**src/rtl/lag_pl_buffers.sv**
```systemverilog
// lag_pl_buffers: n independent first-word-fall-through FIFOs, one per
// physical lane, each `size` flits deep and built from flip-flops.
// Optional macro LAG_PL_BUF_CHECK_EN adds simulation-only checks that report
// a push into a full FIFO (with no pop) and a pop from an empty FIFO.

package lag_pl_pkg;
  // Flit carried through the lane buffers.
  typedef logic [15:0] flit_t;

  // Per-FIFO status, decoded from registered occupancy only.
  typedef struct packed {
    logic full;
    logic empty;
    logic nearly_full;
    logic nearly_empty;
  } fifov_flags_t;
endpackage

module lag_pl_buffers
  import lag_pl_pkg::*;
#(
  parameter int size = 8,
  parameter int n    = 4
) (
  input  logic         clk,
  input  logic         rst_n,
  input  logic [n-1:0] push,
  input  logic [n-1:0] pop,
  input  flit_t        data_in  [n],
  output flit_t        data_out [n],
  output fifov_flags_t flags    [n]
);

  localparam int PTR_W = $clog2(size);
  localparam int CNT_W = $clog2(size + 1);

  localparam logic [CNT_W-1:0] SIZE_C   = CNT_W'(size);
  localparam logic [CNT_W-1:0] SIZE_M1  = CNT_W'(size - 1);
  localparam logic [CNT_W-1:0] ONE_C    = CNT_W'(1);
  localparam logic [PTR_W-1:0] LAST_PTR = PTR_W'(size - 1);

  genvar gi;
  generate
    for (gi = 0; gi < n; gi++) begin : g_fifo
      flit_t            mem_reg [size];
      logic [PTR_W-1:0] rd_ptr_reg, rd_ptr_next;
      logic [PTR_W-1:0] wr_ptr_reg, wr_ptr_next;
      logic [CNT_W-1:0] count_reg, count_next;
      logic             do_push, do_pop;

      // Accept/ignore decisions and next-state for pointers and occupancy.
      // A full FIFO still accepts a push when a pop frees a slot the same
      // cycle; a pop on empty is dropped even if a push arrives with it.
      always_comb begin
        do_pop      = pop[gi] && (count_reg != '0);
        do_push     = push[gi] && ((count_reg != SIZE_C) || do_pop);
        rd_ptr_next = rd_ptr_reg;
        wr_ptr_next = wr_ptr_reg;
        count_next  = count_reg;
        if (do_pop) begin
          rd_ptr_next = (rd_ptr_reg == LAST_PTR) ? '0 : rd_ptr_reg + 1'b1;
        end
        if (do_push) begin
          wr_ptr_next = (wr_ptr_reg == LAST_PTR) ? '0 : wr_ptr_reg + 1'b1;
        end
        case ({do_push, do_pop})
          2'b10:   count_next = count_reg + 1'b1;
          2'b01:   count_next = count_reg - 1'b1;
          default: count_next = count_reg;
        endcase
      end

      // Pointer and occupancy registers; reset empties the FIFO at once.
      always_ff @(posedge clk or negedge rst_n) begin
        if (!rst_n) begin
          rd_ptr_reg <= '0;
          wr_ptr_reg <= '0;
          count_reg  <= '0;
        end else begin
          rd_ptr_reg <= rd_ptr_next;
          wr_ptr_reg <= wr_ptr_next;
          count_reg  <= count_next;
        end
      end

      // Flit storage; contents are don't-care once pointers are reset.
      always_ff @(posedge clk) begin
        if (do_push) begin
          mem_reg[wr_ptr_reg] <= data_in[gi];
        end
      end

      // Head flit falls through with no read latency; zero while empty.
      assign data_out[gi] = (count_reg == '0) ? '0 : mem_reg[rd_ptr_reg];

      assign flags[gi].full         = (count_reg == SIZE_C);
      assign flags[gi].empty        = (count_reg == '0);
      assign flags[gi].nearly_full  = (count_reg == SIZE_M1);
      assign flags[gi].nearly_empty = (count_reg == ONE_C);

`ifdef LAG_PL_BUF_CHECK_EN
      // Report misuse of this lane's FIFO, naming the FIFO index.
      always @(posedge clk) begin
        if (rst_n) begin
          if (push[gi] && !pop[gi] && (count_reg == SIZE_C)) begin
            $error("lag_pl_buffers: push to full FIFO %0d without pop", gi);
          end
          if (pop[gi] && (count_reg == '0)) begin
            $error("lag_pl_buffers: pop from empty FIFO %0d", gi);
          end
        end
      end
`endif
    end
  endgenerate

endmodule

```
**config.mk**
```make
export PLATFORM = ihp-sg13g2
export DESIGN_NAME = lag_pl_buffers
export DESIGN_NICKNAME = d
export VERILOG_FILES = /design/src/rtl/lag_pl_buffers.sv
export SDC_FILE = /design/constraint.sdc
export NUM_CORES = 1
export LEC_CHECK = 0
export BUFFER_PORTS_ARGS = -buffer_cell sg13g2_buf_4
export CAP_MARGIN = 20
export CORE_AREA = 20 20 371 374
export CTS_BUF_LIST = sg13g2_buf_8 sg13g2_buf_16
export DETAILED_ROUTE_END_ITERATION = 10
export DIE_AREA = 0 0 391 394
export PLACE_DENSITY = 0.62
export SLEW_MARGIN = 0
export SYNTH_ARGS = -nofsm -noshare
export SYNTH_HDL_FRONTEND = slang
export SYNTH_SLANG_ARGS = --single-unit
```
**constraint.sdc**
```tcl
create_clock -name clk -period 1.4 [get_ports clk]
set_input_delay 0.35 -clock clk [delete_from_list [all_inputs] [get_ports clk]]
set_output_delay 0.35 -clock clk [all_outputs]
set_load 0.01 [all_outputs]
```
=== After elaboration in Yosys (flattened, before gate mapping) ===
Memories as Yosys holds them, arrays and structs flattened.
Cells that the tools add are included.

* Memories kept: 4
* Output and inout bits: 80
* RAM bits: 512
* Input bits: 74
* Register bits after elaboration: 40

* Multiplexer cells: 24
* Equal/unequal tests: 32
* $add $sub $neg: 16
* Reductions and logical operators: 24

{| class="wikitable"
|+ Memory list
! memory !! depth !! bits a word !! read ports !! clocked after Yosys merged registers in !! write ports !! line !! source
|-
| g_fifo[0].mem_reg || 8 || 16 || 1 || 0 || 1 || 45 || <nowiki>flit_t mem_reg [size];</nowiki>
|-
| g_fifo[1].mem_reg || 8 || 16 || 1 || 0 || 1 || 45 ||
|-
| g_fifo[2].mem_reg || 8 || 16 || 1 || 0 || 1 || 45 ||
|-
| g_fifo[3].mem_reg || 8 || 16 || 1 || 0 || 1 || 45 ||
|}

{| class="wikitable"
|+ Operators by type and width
! kind !! count
|-
| 16-bit two-way mux || 4
|-
| 4-bit one-hot mux with 2 select lines || 4
|-
| 3-bit by 1-bit adder with 3-bit output, second input constant || 8
|-
| 3-bit == test, second input constant || 8
|-
| 3-bit two-way mux || 8
|-
| 4-bit by 1-bit adder with 4-bit output, second input constant || 4
|-
| 4-bit by 1-bit == test with 1-bit output, second input constant || 4
|-
| 4-bit by 3-bit == test with 1-bit output, second input constant || 4
|-
| 4-bit == test, second input constant || 4
|-
| 4-bit logical NOT || 4
|-
| 4-bit != test, second input constant || 4
|-
| 4-bit nonzero test || 4
|-
| 4-bit by 1-bit subtractor with 4-bit output, second input constant || 4
|-
| 2-bit by 1-bit == test with 1-bit output, second input constant || 4
|-
| 2-bit == test, second input constant || 4
|-
| 1-bit logical AND || 8
|-
| 1-bit two-way mux || 8
|-
| 2-bit nonzero test || 4
|-
| 1-bit logical OR || 4
|}

=== Longest topological paths before layout ===
Gate-level depths: netlist (run 1).

* Depth after elaboration: 6
* Gate-level depth with buffers: 8
* Mapped depth without buffers: 5

=== Worst setup path before layout (run 1) ===
No wires, ideal clock.

* Path type: register to output
* Start point: register g_fifo[3].rd_ptr_reg[0]
* End point: output data_out[14] (netlist bit)
* Arrival: 959 ps
* Stages on the path, launching flop included: 6
* Path slack: 91 ps
* Buffers on the path: 2
* Path through: dfrbpq_1 buf_2 buf_2 mux4_1 a22oi_1 inv_1

{| class="wikitable"
|+ RTL lines
! what !! line !! source
|-
| start, declared || 46 || <nowiki>logic [PTR_W-1:0] rd_ptr_reg, rd_ptr_next;</nowiki>
|-
| start signal, assigned || 80 || <nowiki>rd_ptr_reg <= rd_ptr_next;</nowiki>
|-
| end, declared || 30 || <nowiki>output flit_t data_out [n],</nowiki>
|}

==> reports/qor.txt, run 1 <==
R2R Path End: g_fifo[3].mem_reg[6][9]
CP Capture Type: output port
Synth Register Bits: 552
CP required: 1050 ps
Cell accounting for the most synthesized area: dfrbpq_1
Drt wl/cell: 31.6 µm
Post-DP HPWL: 61000 µm
Arr. time, crit path: 1300 ps
XOR/XNOR Fraction of Synth Area: 0.594%
Final nets: 2743
Compound-Gate Fraction of Synth Area: 2.56%
Root Driver: buf_16
Worst setup margin: -248 ps
DR DRC count: 0
Post-Synthesis Cells: 1809
Max FFs per register: 512
Synth Warn #: 1
Worst r2r src: g_fifo[3].count_reg[1]
Max-cap violations: 0
Synthesis-to-finish area growth: 24.3%
Worst-path fanout max: 6
Die area: 0.154 mm²
Post-DRT Antenna Nets: 0
Outcome: finished with violations
Width of the die: 391 µm
Post-synthesis simple-gate area fraction: 3.65%
Peak supply drop: 0.0161 V
Hold path depth: 2
Post-place setup slack: -147 ps
Final hold violation count: 0
Routability cong.: 0.500
Hold wc startpoint: data_in[43]
First-pass GRT wire length: 129000 µm
Post-synthesis mux area share: 29.3%
Synth Cell Area: 0.0489 mm²
Vias/cell: 5.83
Worst hold path class: in -> reg
Row count: 92
Mapped Avg Cell Area: 27.0 µm²
DRT Pass-1 Iters: 4
Final WL: 84500 µm
Antenna violations before repair: 0
Core Region: 0.122 mm²
GRT Util Overall: 7.13%
GR Overflow Total: 0
# setup viols final: 80
Pin count of the biggest net entering global routing: 17
R2R Setup Slk: -80 ps
Failing checks: fanout limit, setup timing
Num CTS Buffers: 86
WS Path Type: reg -> out
Measured slew at the worst slew-check pin: 296 ps
Ranking of synthesized cells by area: dfrbpq_1, mux2_1, mux4_1
# port buffers: 153
Library cells used by synthesis: 31
Fin area: 0.0608 mm²
Clock Skews: 9.28 ps
Pwr dens: 1210 mW/mm²
Worst-case clock buffer depth: 3
Share of post-route cells with drive strength above 1: 20.1%
DR iter-0 viols: 558
Max-fanout violation count: 1
Seq/Total Area, Yosys: 55.3%
Max-slew violation count: 0
CP Launch Type: register
Final Util: 49.9%
Fin crit share: 118%
Unrepaired setup endpoints after global routing: true
Ports: 154
CTS tree: built
Post-route setup TNS: -12730 ps
Max Freq: 607 MHz
Tap cells: 0
Worst-Skew Late Latency: 340 ps
Yosys top cell area share: 55.3%
Worst Hold Endpoint: g_fifo[1].mem_reg[3][11]
R2R depth: 11
Largest family of logic cells by synthesized area: multiplexers
Number of global-route vias before repair: 17.6k
Tmin final: 1650 ps
H-tree lvl count: 4
DP Area: 0.0539 mm²
P_leak: 4360 nW
Diode count: 0
Starting Density: 40.1%
Clock sink count: 552
Die Ht: 394 µm
Vias post-DR: 15.6k
Clk pin slew, worst setup/hold paths: 20 ps
Relative slew slack: 88.2%
## layer usage
metal | up-vias | wire length, µm | GRT usage (%)
Metal2 | 7149 | 45800 | 17.3
Metal1 | 8324 | - | -
Metal5 | - | 0 | 0
Metal4 | 0 | 644 | 0.0109
Metal3 | 146 | 38100 | 11.7
## metrics by stage
step,hold slack (ps),power [mW],cells
3_3_place_gp,281,55.8,2492
6_report,232,73.5,2678
2_1_floorplan,269,49.5,2320
4_1_cts,141,73.3,2657
3_5_place_dp,282,56.3,2492
5_1_grt,151,76.7,2678
## power by group
| part | total (mW) | internal (mW) | switching [mW] |
|---|---|---|---|
| registers | 34.9 | 32.1 | 2.80 |
| logic | 23.7 | 15.2 | 8.49 |
| clock network | 14.9 | 10.0 | 4.88 |
## synth_stat cells, drive strengths merged
| master | count |
|---|---|
| dfrbpq | 552 |
| mux2 | 520 |
| buf | 220 |
| mux4 | 128 |
| inv | 92 |
| a22oi | 80 |
| nand2b | 32 |
| nor4 | 32 |
| o21ai | 28 |
| nor2 | 16 |
| nor2b | 16 |
| nor3 | 16 |
| xnor2 | 16 |
| a21oi | 8 |
| and2 | 8 |
| nand2 | 8 |
| nand3 | 8 |
| nand3b | 8 |
| a221oi | 4 |
| and4 | 4 |
| or2 | 4 |
| or4 | 4 |
| xor2 | 4 |
| tiehi | 1 |
## what timing repair did
item                                    in CTS  in global routing
resized for setup                          146                 97
setup buffers                               81                 42
hold buffers                                 0                  0
pin swaps                                   36                 54
endpoints found under the setup margin     102                228
## cells by family after synthesis
group | after synthesis
AO/OA/AOI/OAI | 120
XOR/XNOR | 20
buffers and inverters | 312
flip-flops | 552
multiplexers | 648
other | 1
AND/OR/NAND/NOR | 156
## worst max path at each step
| stage | from | end | slack [ps] |
|---|---|---|---|
| floorplan | g_fifo[3].rd_ptr_reg[0] | data_out[14] | 90 |
| global placement | pop[2] | g_fifo[2].mem_reg[4][10] | -110 |
| detailed placement | pop[2] | g_fifo[2].mem_reg[4][5] | -150 |
| CTS | g_fifo[2].count_reg[2] | data_out[19] | -320 |
| global route | g_fifo[2].count_reg[1] | data_out[24] | -420 |
| finish | g_fifo[2].count_reg[1] | data_out[24] | -250 |
## worst max-delay path: stages (launching register included)
cell	delay [ps]
dfrbpq_2	190
nor4_2	210
nor2b_1	80
buf_1	100
buf_8	90
a22oi_1	140
inv_1	70
buf_4	90
## layout make-up
| type | count | area (µm²) |
|---|---|---|
| tie | 512 | 3720 |
| multi-input combinational | 944 | 17800 |
| fill | 6385 | 61100 |
| inverter | 92 | 526 |
| sequential | 552 | 27100 |
| clock buffer | 97 | 4400 |
| timing repair buffer | 481 | 7280 |
## cells in the final DEF (no fill, tap or decap), types with 11 or more instances in the layout
cell type / instances
a22oi_1: 80
buf_1: 121
buf_16: 117
buf_2: 72
buf_4: 163
buf_8: 105
dfrbpq_1: 535
dfrbpq_2: 17
inv_1: 78
inv_2: 14
mux2_1: 520
mux4_1: 128
nand2b_1: 31
nor2_1: 12
nor2b_1: 14
nor3_2: 11
nor4_2: 27
o21ai_1: 28
tiehi: 512
xnor2_1: 16
Power figures use the tool's default switching activity.
==> run 2: changes to the inputs <==
CORE_AREA = 20 20 395 398   (was 20 20 371 374)
DIE_AREA = 0 0 415 418   (was 0 0 391 394)
PLACE_DENSITY = 0.56   (was 0.62)
==> run 2 against run 1 <==
The run still ends with fanout limit, setup timing unresolved. Die area is 13% higher. Sequential power hardly changed. Sequential share of layout area fell by 0.76 points. Flip-flop and latch count did not move. Non-clock buffer count rose by 26. Setup slack got worse by 24 ps. Worst hold slack got worse by 2.9 ps. Routed wire length increased by 6.2%. Utilization down 5.7 points. Design area rose by 1.7%. Critical path type unchanged. Largest power group unchanged.
==> reports/qor.txt, run 2 (synthesis gave the netlist of run 1 again) <==
Relative slew slack: 87.6% (-0.58 points)
Clock sink count: 552 (unchanged)
Clock Skews: 10.7 ps (+1.46 ps)
Unrepaired setup endpoints after global routing: true
Antenna violations before repair: 0 (unchanged)
Ports: 154 (unchanged)
Worst-case clock buffer depth: 3 (unchanged)
Commonest non-fill, non-tap cell in the layout: dfrbpq_1
# port buffers: 153 (unchanged)
Final nets: 2769 (+0.95%)
Worst-path fanout max: 3 (-3)
Starting Density: 34.9% (-5.2 points)
Final WL: 89800 µm (+6.2%)
CP required: 1050 ps (about the same)
R2R Path End: g_fifo[3].mem_reg[6][1]
Max FFs per register: 512 (unchanged)
Die area: 0.173 mm² (+13%)
Tmin final: 1670 ps (+23.9 ps)
Final hold violation count: 0 (unchanged)
DRT Pass-1 Iters: 4 (unchanged)
Total power: 74.6 mW (+1.5%)
Drt wl/cell: 33.2 µm (+5.2%)
Max Freq: 598 MHz (-1.4%)
Vias/cell: 5.77 (-1.0%)
R2R Setup Slk: -50 ps (+30 ps)
Arr. time, crit path: 1320 ps (+20 ps)
Diode count: 0 (unchanged)
Failing checks: fanout limit, setup timing
Fin crit share: 119% (+1.7 points)
Measured slew at the worst slew-check pin: 311 ps (+14.5 ps)
Width of the die: 415 µm (+6.1%)
Routability cong.: 0.493 (-1.3%)
Root Driver: buf_16
Post-route setup TNS: -15610 ps (-2890 ps)
Clk pin slew, worst setup/hold paths: 30 ps (about the same)
Num CTS Buffers: 86 (unchanged)
Worst Hold Endpoint: g_fifo[2].mem_reg[1][12]
Hold wc startpoint: data_in[28]
Pwr dens: 1210 mW/mm² (-0.20%)
CP Launch Type: register
Worst r2r src: g_fifo[3].count_reg[0]
Die Ht: 418 µm (+6.1%)
CTS tree: built
Hold path depth: 2 (unchanged)
Post-DRT Antenna Nets: 0 (unchanged)
Pin count of the biggest net entering global routing: 17 (unchanged)
Max-cap violations: 0 (unchanged)
DR iter-0 viols: 530 (-5.0%)
Row count: 99 (+7.6%)
Share of post-route cells with drive strength above 1: 21.2% (+1.1 points)
Synthesis-to-finish area growth: 26.4%
GRT Util Overall: 6.66% (-0.48 points)
Worst hold path class: in -> reg
Max-slew violation count: 0 (unchanged)
Worst-Skew Late Latency: 340 ps (about the same)
DP Area: 0.0544 mm² (+0.85%)
Max-fanout violation count: 1 (unchanged)
Core Region: 0.140 mm² (+15%)
Area occupied by multi-input gates: 0.0178 mm² (about the same)
H-tree lvl count: 4 (unchanged)
Post-place setup slack: -235 ps (-88.2 ps)
Final cell count without fillers: 2704 (+0.97%)
Sequential cell area: 0.0271 mm² (unchanged)
Vias post-DR: 15.6k (-0.038%)
P_leak: 5450 nW (+25%)
First-pass GRT wire length: 134000 µm (+3.9%)
Tap cells: 0 (unchanged)
WS Path Type: reg -> out
Peak supply drop: 0.0218 V (+35%)
GR Overflow Total: 0 (unchanged)
DR DRC count: 0 (unchanged)
Number of global-route vias before repair: 17.7k (+0.36%)
R2R depth: 10 (-1)
Worst setup margin: -271 ps (-23.9 ps)
CP Capture Type: output port
Placed Cells incl. Taps: 2494 (+0.080%)
Fin area: 0.0618 mm² (+1.7%)
Outcome: finished with violations
Fillers: 7816 (+22%)
Post-DP HPWL: 64300 µm (+5.3%)
# setup viols final: 140 (+75%)
Most frequent cells in the layout: dfrbpq_1, mux2_1, tiehi
## run 2: final cells by class
class                           count  share of cell area (%)
Clock buffer                       97                    7.12
Inverter                           92                   0.857
Multi-Input combinational cell    944                    28.8
Sequential cell                   552                    43.8
Tie cell                          512                    6.01
Timing Repair Buffer              507                    13.5
## run 2: power breakdown
group	total [mW]	switching [mW]	internal, mW
clock	15.0	4.95	10.1
sequential	34.9	2.79	32.1
combinational	24.7	8.84	15.9
## run 2: metal layers
| layer | track usage [%] | wire (µm) | vias to the layer above |
|---|---|---|---|
| Metal3 | 11.2 | 40600 | 151 |
| Metal1 | - | - | 8377 |
| Metal2 | 15.8 | 48300 | 7083 |
| Metal5 | 0 | 2 | - |
| Metal4 | 0.0740 | 827 | 2 |
## run 2: worst max path at each step
stage               slack (ps)      endpoint                    start
floorplan                   90  data_out[14]  g_fifo[3].rd_ptr_reg[0]
global placement          -210  data_out[27]   g_fifo[2].count_reg[3]
detailed placement        -240  data_out[27]   g_fifo[2].count_reg[2]
CTS                       -400  data_out[16]   g_fifo[2].count_reg[1]
global route              -480  data_out[16]   g_fifo[2].count_reg[1]
finish                    -270  data_out[29]   g_fifo[2].count_reg[1]
## run 2: metrics by stage
step                hold slack, ps  util, %
detailed placement             285     38.8
CTS                            142     43.2
floorplan                      269        -
global route                   116     44.1
finish                         229     44.1
global placement               280     38.8
## run 2: timing repair
action,4_1_cts,5_1_grt
gates resized for setup,161,136
endpoints found under the setup margin,93,211
hold buffers,0,0
setup buffers,90,54
pin swaps,35,61
## run 2: worst max-delay path, cell delays in order (launching register included)
cell	delay [ps]
dfrbpq_2	180
nor4_2	220
nor2_2	80
buf_4	100
buf_1	70
buf_1	60
a22oi_1	120
inv_1	60
buf_4	80
==> run 3: changes to the inputs <==
ABC_AREA = 1   (was not set)
CORE_AREA = 20 20 408 411   (was 20 20 395 398)
DIE_AREA = 0 0 428 431   (was 0 0 415 418)
GPL_TIMING_DRIVEN = 0   (was not set)
PLACE_DENSITY = 0.55   (was 0.56)
SLEW_MARGIN = 20   (was 0)
==> run 3 against run 2 <==
First-iteration DRC count increased by 56%. Global-route usage increased by 1.9 points. Setup slack got worse by 90 ps. Design area increased by 16%. Fmax decreased by 5.1%. Synthesized area increased by 6.9%. Routed wire length increased by 38%. Count of clock-buffer cells in the layout unchanged. Combinational power increased by 35%. Sequential power decreased by 3%. Register-to-register slack about the same. The flow still finishes with violations (fanout limit, setup timing).
==> reports/qor.txt, run 3 <==
Fin crit share: 126% (+6.4 points)
Top_reg_cell synth: dfrbpq_1
Width of the die: 428 µm (+3.1%)
Cell with the most instances after synthesis: dfrbpq_1
Compound-Gate Fraction of Synth Area: 11.7% (+9.1 points)
Vias post-DR: 22.4k (+44%)
Clock sink count: 552 (unchanged)
Antenna violations before repair: 0 (unchanged)
Drt wl/cell: 30.7 µm (-7.7%)
Critical path cell sequence: buf_16, nor2_2, buf_8, buf_8, buf_16, a22oi_1, nand3_1, and3_2, buf_8
Relative slew slack: 86.8% (-0.79 points)
Vias/cell: 5.56 (-3.7%)
Diode count: 0 (unchanged)
Root Driver: buf_16
DRT Pass-1 Iters: 5 (+1)
Post-Synthesis Cells: 2931 (+62%)
DR DRC count: 0 (unchanged)
Measured slew at the worst slew-check pin: 331 ps (+19.9 ps)
Post-DRT Antenna Nets: 0 (unchanged)
Yosys top cell area share: 51.8% (-3.5 points)
Largest family of logic cells by synthesized area: simple AND/OR/NAND/NOR gates
Synth Cell Area: 0.0522 mm² (+6.9%)
Hold wc startpoint: pop[2]
Starting Density: 34.9% (+0.040 points)
Crit path top cell by count: buf_8
Max-slew violation count: 0 (unchanged)
Post-DP HPWL: 93200 µm (+45%)
Placed Cells incl. Taps: 3783 (+52%)
Max-cap violations: 0 (unchanged)
Worst setup margin: -361 ps (-89.7 ps)
Worst-path fanout max: 8 (+5)
CTS tree: built
Metal4 WL: 1510 µm (+83%)
# port buffers: 153 (unchanged)
CTS Hold Bufs: 0 (unchanged)
Failing checks: fanout limit, setup timing
Cell accounting for the most synthesized area: dfrbpq_1
Max Freq: 568 MHz (-5.1%)
Ranking of synthesized cells by area: dfrbpq_1, o21ai_1, nand2_2
Row count: 102 (+3.0%)
WS Path Type: reg -> out
XOR/XNOR Fraction of Synth Area: 0.861% (+0.27 points)
GRT Util Overall: 8.55% (+1.9 points)
Num CTS Buffers: 86 (unchanged)
Top delay family on crit path: buffers and inverters
Tmin final: 1760 ps (+89.7 ps)
Max-fanout violation count: 1 (unchanged)
Final nets: 4097 (+48%)
Worst hold path class: in -> reg
Metal3 wire len: 56400 µm (+39%)
Synth Warn #: 1 (unchanged)
Ports: 154 (unchanged)
DR iter-0 viols: 827 (+56%)
Pin count of the biggest net entering global routing: 17 (unchanged)
Slowest cell delay on critical path: 220 ps (about the same)
Most frequent cells in the layout: dfrbpq_1, o21ai_1, tiehi
Metal2 Wirelength: 65700 µm (+36%)
Commonest non-fill, non-tap cell in the layout: dfrbpq_1
CP Capture Type: output port
Routability cong.: 0.496 (+0.59%)
Final cell count without fillers: 4032 (+49%)
Die area: 0.184 mm² (+6.3%)
Final WL: 124000 µm (+38%)
Final hold violation count: 0 (unchanged)
Unrepaired setup endpoints after global routing: true
# setup viols final: 82 (-41%)
Clock Skews: 9.87 ps (-0.863 ps)
Tap cells: 0 (unchanged)
Max FFs per register: 512 (unchanged)
Synthesis-to-finish area growth: 37.0%
Die Ht: 431 µm (+3.1%)
P_leak: 5530 nW (+1.6%)
Post-synthesis mux area share: 0% (-29 points)
Mapped Avg Cell Area: 17.8 µm² (-34%)
GR Overflow Total: 0 (unchanged)
Worst-Skew Late Latency: 340 ps (about the same)
H-tree lvl count: 4 (unchanged)
Pwr dens: 1150 mW/mm² (-4.5%)
CP Launch Type: register
Sum of buffers and inverters on the critical path: 5 (unchanged)
Clk pin slew, worst setup/hold paths: 20 ps (about the same)
Library cells used by synthesis: 29 (-6.5%)
Post-synth top cells: dfrbpq_1, o21ai_1, nand2_2
Core Region: 0.150 mm² (+6.7%)
CP required: 1050 ps (about the same)
Post-route setup TNS: -20050 ps (-4440 ps)
First-pass GRT wire length: 180000 µm (+34%)
Worst r2r src: g_fifo[3].count_reg[1]
Seq/Total Area, Yosys: 51.8% (-3.5 points)
Number of global-route vias before repair: 23.5k (+33%)
Worst-case clock buffer depth: 3 (unchanged)
Synth Register Bits: 552 (unchanged)
Crit path from: g_fifo[2].rd_ptr_reg[0]
Share of post-route cells with drive strength above 1: 31.6% (+10 points)
Peak supply drop: 0.0374 V (+72%)
Outcome: finished with violations
Crit-path slowest cell: dfrbpq_2
Arr. time, crit path: 1410 ps (+90 ps)
Post-synthesis simple-gate area fraction: 24.0% (+20 points)
-- run 3: through the flow --
stage          area, µm²  worst slack [ps]  hold slack [ps]  total power, mW  utilization, %
2_1_floorplan      56000               214              264             48.9               -
3_3_place_gp       58200              -343              273             57.1            38.9
3_5_place_dp       59500              -670              277             58.3            39.8
4_1_cts            68800              -466              147             79.8            46.0
5_1_grt            71600              -513              163             86.2            47.9
6_report           71600              -361              222             82.4            47.9
-- run 3: worst register-to-register path: stages, from the launching register on --
cell,delay (ps)
dfrbpq_2,180
nor2_2,90
buf_1,80
buf_2,70
nand4_1,130
nand2_2,70
buf_8,90
inv_8,30
buf_16,70
buf_16,70
nand3_1,60
buf_8,100
buf_16,80
buf_16,60
buf_16,70
nand2_2,40
o21ai_1,40
-- run 3: timing repair --
item                                    4_1_cts  5_1_grt
resized for setup                           695      285
setup buffers                               119       81
pin swaps                                   133      116
endpoints found under the setup margin      487      504
-- run 3: final cells by class --
type	count	area, µm²
multi-input cells	2011	19300
plain buffers	209	5890
flip-flops and latches	552	27100
repair buffers	527	10200
tie cells	512	3720
fillers	8564	78000
inverters	124	891
clock buffers	97	4400
-- run 3: final timing paths --
check	endpoint	slack [ps]	depth (start not counted)
max in group asynchronous	g_fifo[1].wr_ptr_reg[2]	190	5
setup / recovery	data_out[28]	-360	9
setup reg to reg	g_fifo[3].mem_reg[5][5]	-60	16
min in group asynchronous	g_fifo[2].wr_ptr_reg[2]	480	2
hold / removal	g_fifo[2].rd_ptr_reg[0]	220	3
hold reg to reg	g_fifo[0].mem_reg[4][10]	280	2
-- run 3: metal layers --
layer / share of wire [%] / track usage (%)
Metal5: 0.011 / 0
Metal4: 1.2 / 0.0409
Metal2: 53 / 20.4
Metal3: 46 / 14.4
-- run 3: kinds of logic after synthesis --
group | count (synthesis)
xor gates and xnor gates | 31
and+or+nand+nor | 1324
DFF | 552
other | 1
buffers and inverters | 367
AOI/OAI and AO/OA | 656
-- run 3: where the power goes --
part | internal, mW | switching [mW]
clock network | 10.1 | 5.21
logic | 18.7 | 14.5
registers | 31.2 | 2.73
total | 60.0 | 22.5
